**src/rtl/masked_subbytes_seq.sv**
```systemverilog
// Sequencer for 4-share masked SubBytes: slices the state into NUM_SBOX-byte groups, feeds an
// external S-box array with fresh randomness and reassembles the shared result for a consumer.
module masked_subbytes_seq #(
    parameter int NUM_SBOX = 4,
    parameter int SBOX_LAT = 2
) (
    input  logic                   CLK,
    input  logic                   RST_N,
    input  logic                   in_valid,
    output logic                   in_ready,
    input  logic [127:0]           state_in0,
    input  logic [127:0]           state_in1,
    input  logic [127:0]           state_in2,
    input  logic [127:0]           state_in3,
    output logic                   out_valid,
    input  logic                   out_ready,
    output logic [127:0]           state_out0,
    output logic [127:0]           state_out1,
    output logic [127:0]           state_out2,
    output logic [127:0]           state_out3,
    input  logic [28*NUM_SBOX-1:0] rnd,
    input  logic                   rnd_valid,
    output logic                   rnd_ready,
    output logic [8*NUM_SBOX-1:0]  sb_in0,
    output logic [8*NUM_SBOX-1:0]  sb_in1,
    output logic [8*NUM_SBOX-1:0]  sb_in2,
    output logic [8*NUM_SBOX-1:0]  sb_in3,
    output logic [28*NUM_SBOX-1:0] sb_r,
    input  logic [8*NUM_SBOX-1:0]  sb_out0,
    input  logic [8*NUM_SBOX-1:0]  sb_out1,
    input  logic [8*NUM_SBOX-1:0]  sb_out2,
    input  logic [8*NUM_SBOX-1:0]  sb_out3
);
    localparam int NB = 8 * NUM_SBOX;
    localparam int G  = 16 / NUM_SBOX;
    localparam int GW = (G > 1) ? $clog2(G) : 1;
    localparam logic [GW-1:0] LAST_G = GW'(G - 1);

    typedef enum logic [1:0] {IDLE, FEED, DRAIN, DONE} state_t;
    typedef logic [G-1:0][NB-1:0] grouped_t;

    state_t              state;
    logic [GW-1:0]       grp;
    grouped_t            buf_q     [4];
    grouped_t            res_q     [4];
    grouped_t            shares_in [4];
    logic [NB-1:0]       sb_in_w   [4];
    logic [NB-1:0]       sb_out_w  [4];
    logic [SBOX_LAT-1:0] tag_vld;
    logic [GW-1:0]       tag_grp   [SBOX_LAT];
    logic                issue;
    logic                pend;

    assign shares_in[0] = state_in0;
    assign shares_in[1] = state_in1;
    assign shares_in[2] = state_in2;
    assign shares_in[3] = state_in3;
    assign sb_out_w[0]  = sb_out0;
    assign sb_out_w[1]  = sb_out1;
    assign sb_out_w[2]  = sb_out2;
    assign sb_out_w[3]  = sb_out3;

    assign issue     = (state == FEED) && rnd_valid;
    assign rnd_ready = issue;
    assign sb_r      = issue ? rnd : '0;

    // Bubbles drive zeros so a stalled round never leaks stale shares into the S-boxes.
    always_comb begin
        for (int k = 0; k < 4; k++) sb_in_w[k] = issue ? buf_q[k][grp] : '0;
        // Entries still in flight after this edge; the last stage retires at this edge.
        pend = 1'b0;
        for (int i = 0; i < SBOX_LAT - 1; i++) pend = pend | tag_vld[i];
    end

    assign sb_in0     = sb_in_w[0];
    assign sb_in1     = sb_in_w[1];
    assign sb_in2     = sb_in_w[2];
    assign sb_in3     = sb_in_w[3];
    assign state_out0 = res_q[0];
    assign state_out1 = res_q[1];
    assign state_out2 = res_q[2];
    assign state_out3 = res_q[3];

    // NOTE: the wide share buffers are reset too, so no share material survives a mid-operation reset.
    always_ff @(posedge CLK or negedge RST_N) begin
        if (!RST_N) begin
            state     <= IDLE;
            in_ready  <= 1'b1;
            out_valid <= 1'b0;
            grp       <= '0;
            tag_vld   <= '0;
            for (int i = 0; i < SBOX_LAT; i++) tag_grp[i] <= '0;
            for (int k = 0; k < 4; k++) begin
                buf_q[k] <= '0;
                res_q[k] <= '0;
            end
        end else begin
            tag_vld[0] <= issue;
            tag_grp[0] <= grp;
            for (int i = 1; i < SBOX_LAT; i++) begin
                tag_vld[i] <= tag_vld[i-1];
                tag_grp[i] <= tag_grp[i-1];
            end
            if (tag_vld[SBOX_LAT-1]) begin
                for (int k = 0; k < 4; k++) res_q[k][tag_grp[SBOX_LAT-1]] <= sb_out_w[k];
            end

            case (state)
                IDLE: begin
                    if (in_valid) begin
                        for (int k = 0; k < 4; k++) buf_q[k] <= shares_in[k];
                        grp      <= '0;
                        in_ready <= 1'b0;
                        state    <= FEED;
                    end
                end
                FEED: begin
                    if (issue) begin
                        grp <= grp + 1'b1;
                        if (grp == LAST_G) state <= DRAIN;
                    end
                end
                DRAIN: begin
                    if (!pend) begin
                        out_valid <= 1'b1;
                        state     <= DONE;
                    end
                end
                DONE: begin
                    if (out_ready) begin
                        out_valid <= 1'b0;
                        in_ready  <= 1'b1;
                        state     <= IDLE;
                    end
                end
                default: state <= IDLE;
            endcase
        end
    end
endmodule

```
**config.mk**
```make
export PLATFORM = asap7
export DESIGN_NAME = masked_subbytes_seq
export DESIGN_NICKNAME = d
export VERILOG_FILES = /design/src/rtl/masked_subbytes_seq.sv
export SDC_FILE = /design/constraint.sdc
export NUM_CORES = 2
export LEC_CHECK = 0
export ABC_AREA = 1
export BUFFER_PORTS_ARGS = -buffer_cell BUFx2_ASAP7_75t_R
export CAP_MARGIN = 20
export CELL_PAD_IN_SITES_DETAIL_PLACEMENT = 0
export CELL_PAD_IN_SITES_GLOBAL_PLACEMENT = 1
export CORE_AREA = 1.5 1.5 50.4 50.6
export CORNER = TC
export CTS_BUF_LIST = BUFx16f_ASAP7_75t_R
export CTS_CLUSTER_SIZE = 14
export DETAILED_ROUTE_END_ITERATION = 12
export DIE_AREA = 0 0 51.9 52.1
export PLACE_DENSITY = 0.67
export SLEW_MARGIN = 20
export SYNTH_ARGS = -nofsm -noshare
export SYNTH_HDL_FRONTEND = slang
export SYNTH_SLANG_ARGS = --single-unit
```
**constraint.sdc**
```tcl
# times in ps, capacitances in fF
create_clock -name CLK -period 256 [get_ports CLK]
set_input_delay 25.6 -clock CLK [delete_from_list [all_inputs] [get_ports CLK]]
set_output_delay 25.6 -clock CLK [all_outputs]
set_load 2 [all_outputs]
```
==> flow_summary.ini <==
[logic_synthesis]
ys_ff_latch = 1036
netlist_area_sq_um = 698
ys_types = 23
synthCells = 4754
avgSynthCellArea_sq_um = 0.147
yosysWarnings = 1
synth.yosys.seq_area_share = 0.563

[clocking]
clk_path_buf_depth = 3
ctsRootBufferMaster = BUFx16f
cts.sinks = 1036
htreeDepth = 3
clock_latency_ps = 95
clk_pin_slew_ps = 14
cts_buffers = 84
cts_tree = built

[sta]
fin_skew_ps = 10.8
hold_violations = 0
maxSlewViolCount = 0
worst_slew_pin_slew_ps = 248
whs_ps = 7.72
fin_setup_tns_ps = -44673
relSlewSlack = 0.224
rsz0062_at_grt = true
fin_ws_ps = -125
finalCritPeriodShare = 1.49
fmax_mhz = 2620
min_period_ps = 381
finalSetupViolations = 823

[final_layout]
area_delta_synth_final_pct = 58.8
final_cell_mix = 3921 x BUFx2, 1401 x AO21x1, 1036 x DFFASRHQNx1, 1036 x TIEHIx1, 900 x NOR2x1
final_common_cell = BUFx2
layout-drive-gt1-share = 0.469
nNetsFinal = 10702
instances_no_fill = 10406
diodes = 0
fillers = 11432

[detailed_routing]
drt_iter0_drc = 1662
drc = 0
vias_per_cell = 6.70
wl_m2_um = 9950
dr_wl_m3_um = 13300
ant_nets = 0
m4_length_um = 4700
firstDrtPassIters = 5
num_vias = 69690
wirelength_um = 29300
wl_per_cell_um = 2.81

[grt]
track_usage = 0.117
use_m3 = 0.218
use_m2 = 0.267
grt_pass1_vias = 56836
grt_max_degree = 83
gr-usage-m4 = 0.0631
grt_pass1_wl_um = 38600
top_usage_layer = M2
grt.overflow.total = 0

[setup_path]
worstPathArrival_ps = 356
cp_top_family = buffers and inverters
setup.worst_path.start_class = register
max_stage_delay_ps = 59
required_ps = 230
crit_type = reg -> out
crit_path_cell_trace = BUFx6f > BUFx12f > BUFx6f > AO21x1 > AO21x1 > AOI21x1 > BUFx3
crit_slowest_cell = DFFASRHQNx1
cp_max_fo = 13
end_kind = output pin
cp_num_buf_inv = 4

[placed_design]
gp_congestion = 0.610
portBuffers = 1511
hpwl_um = 21200
pre_cts_ws_ps = -24.9
dp_cells = 7701

[power_and_ir_drop]
p_leak_nw = 822
ir_drop_mv = 14.7
cellPowerDensity_nw_per_um2 = 25200

[die]
num_rows = 181
io_pins = 1512
die_area_sq_um = 2700
core-area_sq_um = 2390
start_util = 0.292
die_y_um = 52.1
die_width_um = 51.9

[flow_run]
drv_cap = 0

[status]
violations = setup timing
run_status = finished with violations

[worst_hold_path]
hp-class = in -> reg
==> repair_timing <==
item                                    in CTS  in global routing
endpoints found under the hold margin     1494                520
endpoints found under the setup margin     804               1026
hold buffers                              1565               1005
resized for setup                          200                107
pin swaps                                   23                 23
setup buffers                               15                  8
gates cloned                                12                  7
==> metal layers <==
| metal | up-vias | share of wire |
|---|---|---|
| M1 | 24524 | - |
| M2 | 37762 | 0.34 |
| M3 | 6318 | 0.45 |
| M4 | 1078 | 0.16 |
| M5 | 6 | 0.045 |
| M6 | 2 | 0.00010 |
| M7 | - | 0.00010 |
==> kinds of logic (layout without fill, tap and decap cells) <==
group	count (synthesis)	after routing	synth area share
AOI/OAI and AO/OA	1673	1673	0.218
and+or+nand+nor	1159	1159	0.146
DFF	1036	1036	0.563
buffers and inverters	884	5048	0.0731
other	1	1036	0.0000627
xor gates and xnor gates	1	1	0.000230
==> worst register-to-register path: cells and delay by family (launching register included) <==
family | cells | stage delay, ps
compound gates | 1 | 22
buf+inv | 5 | 146
flops | 1 | 71
simple gates | 3 | 54
==> power breakdown <==
part           total [mW]  switching (mW)  internal [mW]  leakage [nW]
registers            9.93            1.86           8.06           176
clock network        4.22            1.90           2.32          46.2
logic                13.7            6.76           6.99           600
total                27.9            10.5           17.4           822
==> per-stage QoR <==
step	cell area [sq um]	power [mW]	util
floorplan	743	18.2	-
global placement	877	22.2	0.367
detailed placement	877	22.2	0.367
CTS	1030	27.4	0.432
global route	1110	28.8	0.464
finish	1110	27.9	0.464
==> synth_stat cells, drive strengths merged <==
library cell,instances,area share
AO21,1411,0.18
DFFASRHQN,1036,0.56
NOR2,902,0.11
INV,529,0.033
BUF,355,0.040
NAND2,134,0.017
AOI21,129,0.022
OA21,129,0.019
AND3,116,0.015
OAI21,3,0.00050
AND2,2,0.00025
NOR3,2,0.00046
OR3,2,0.00025
AO31,1,0.00033
NAND3,1,0.00023
TIEHI,1,0.000063
XOR2,1,0.00023
==> worst paths after layout <==
path,to,depth (start not counted),start,slack [ps]
setup / recovery,sb_in3[7],7,grp[0],-125
hold / removal,buf_q[55],5,state_in3[55],8
setup reg to reg,buf_q[375],9,state[1],-61
hold reg to reg,tag_grp[1],1,tag_grp[3],45
max in group asynchronous,buf_q[82],7,RST_N,77
min in group asynchronous,state_out2[29],5,RST_N,26
==> sequential cells by signal, indices dropped and copies added, names as in the netlist <==
register,cells
buf_q,512
in_ready,1
out_valid,1
tag_vld,2
state_out3,128
state_out2,128
state_out1,128
grp,2
state_out0,128
tag_grp,4
state,2
==> cell type report <==
type / count / area (sq um) / share of cell area
Tap cell: 453 / 13.2 / 0.0119
Multi-Input combinational cell: 2833 / 254 / 0.230
Timing Repair Buffer: 4424 / 349 / 0.315
Clock buffer: 85 / 27.3 / 0.0246
Tie cell: 1036 / 45.3 / 0.0409
Sequential cell: 1036 / 393 / 0.354
Timing Repair inverter: 1 / 0.102 / 0.0000921
Clock inverter: 9 / 2.95 / 0.00266
Inverter: 529 / 23.4 / 0.0211
Note: power is estimated with default switching activity, not from simulation.
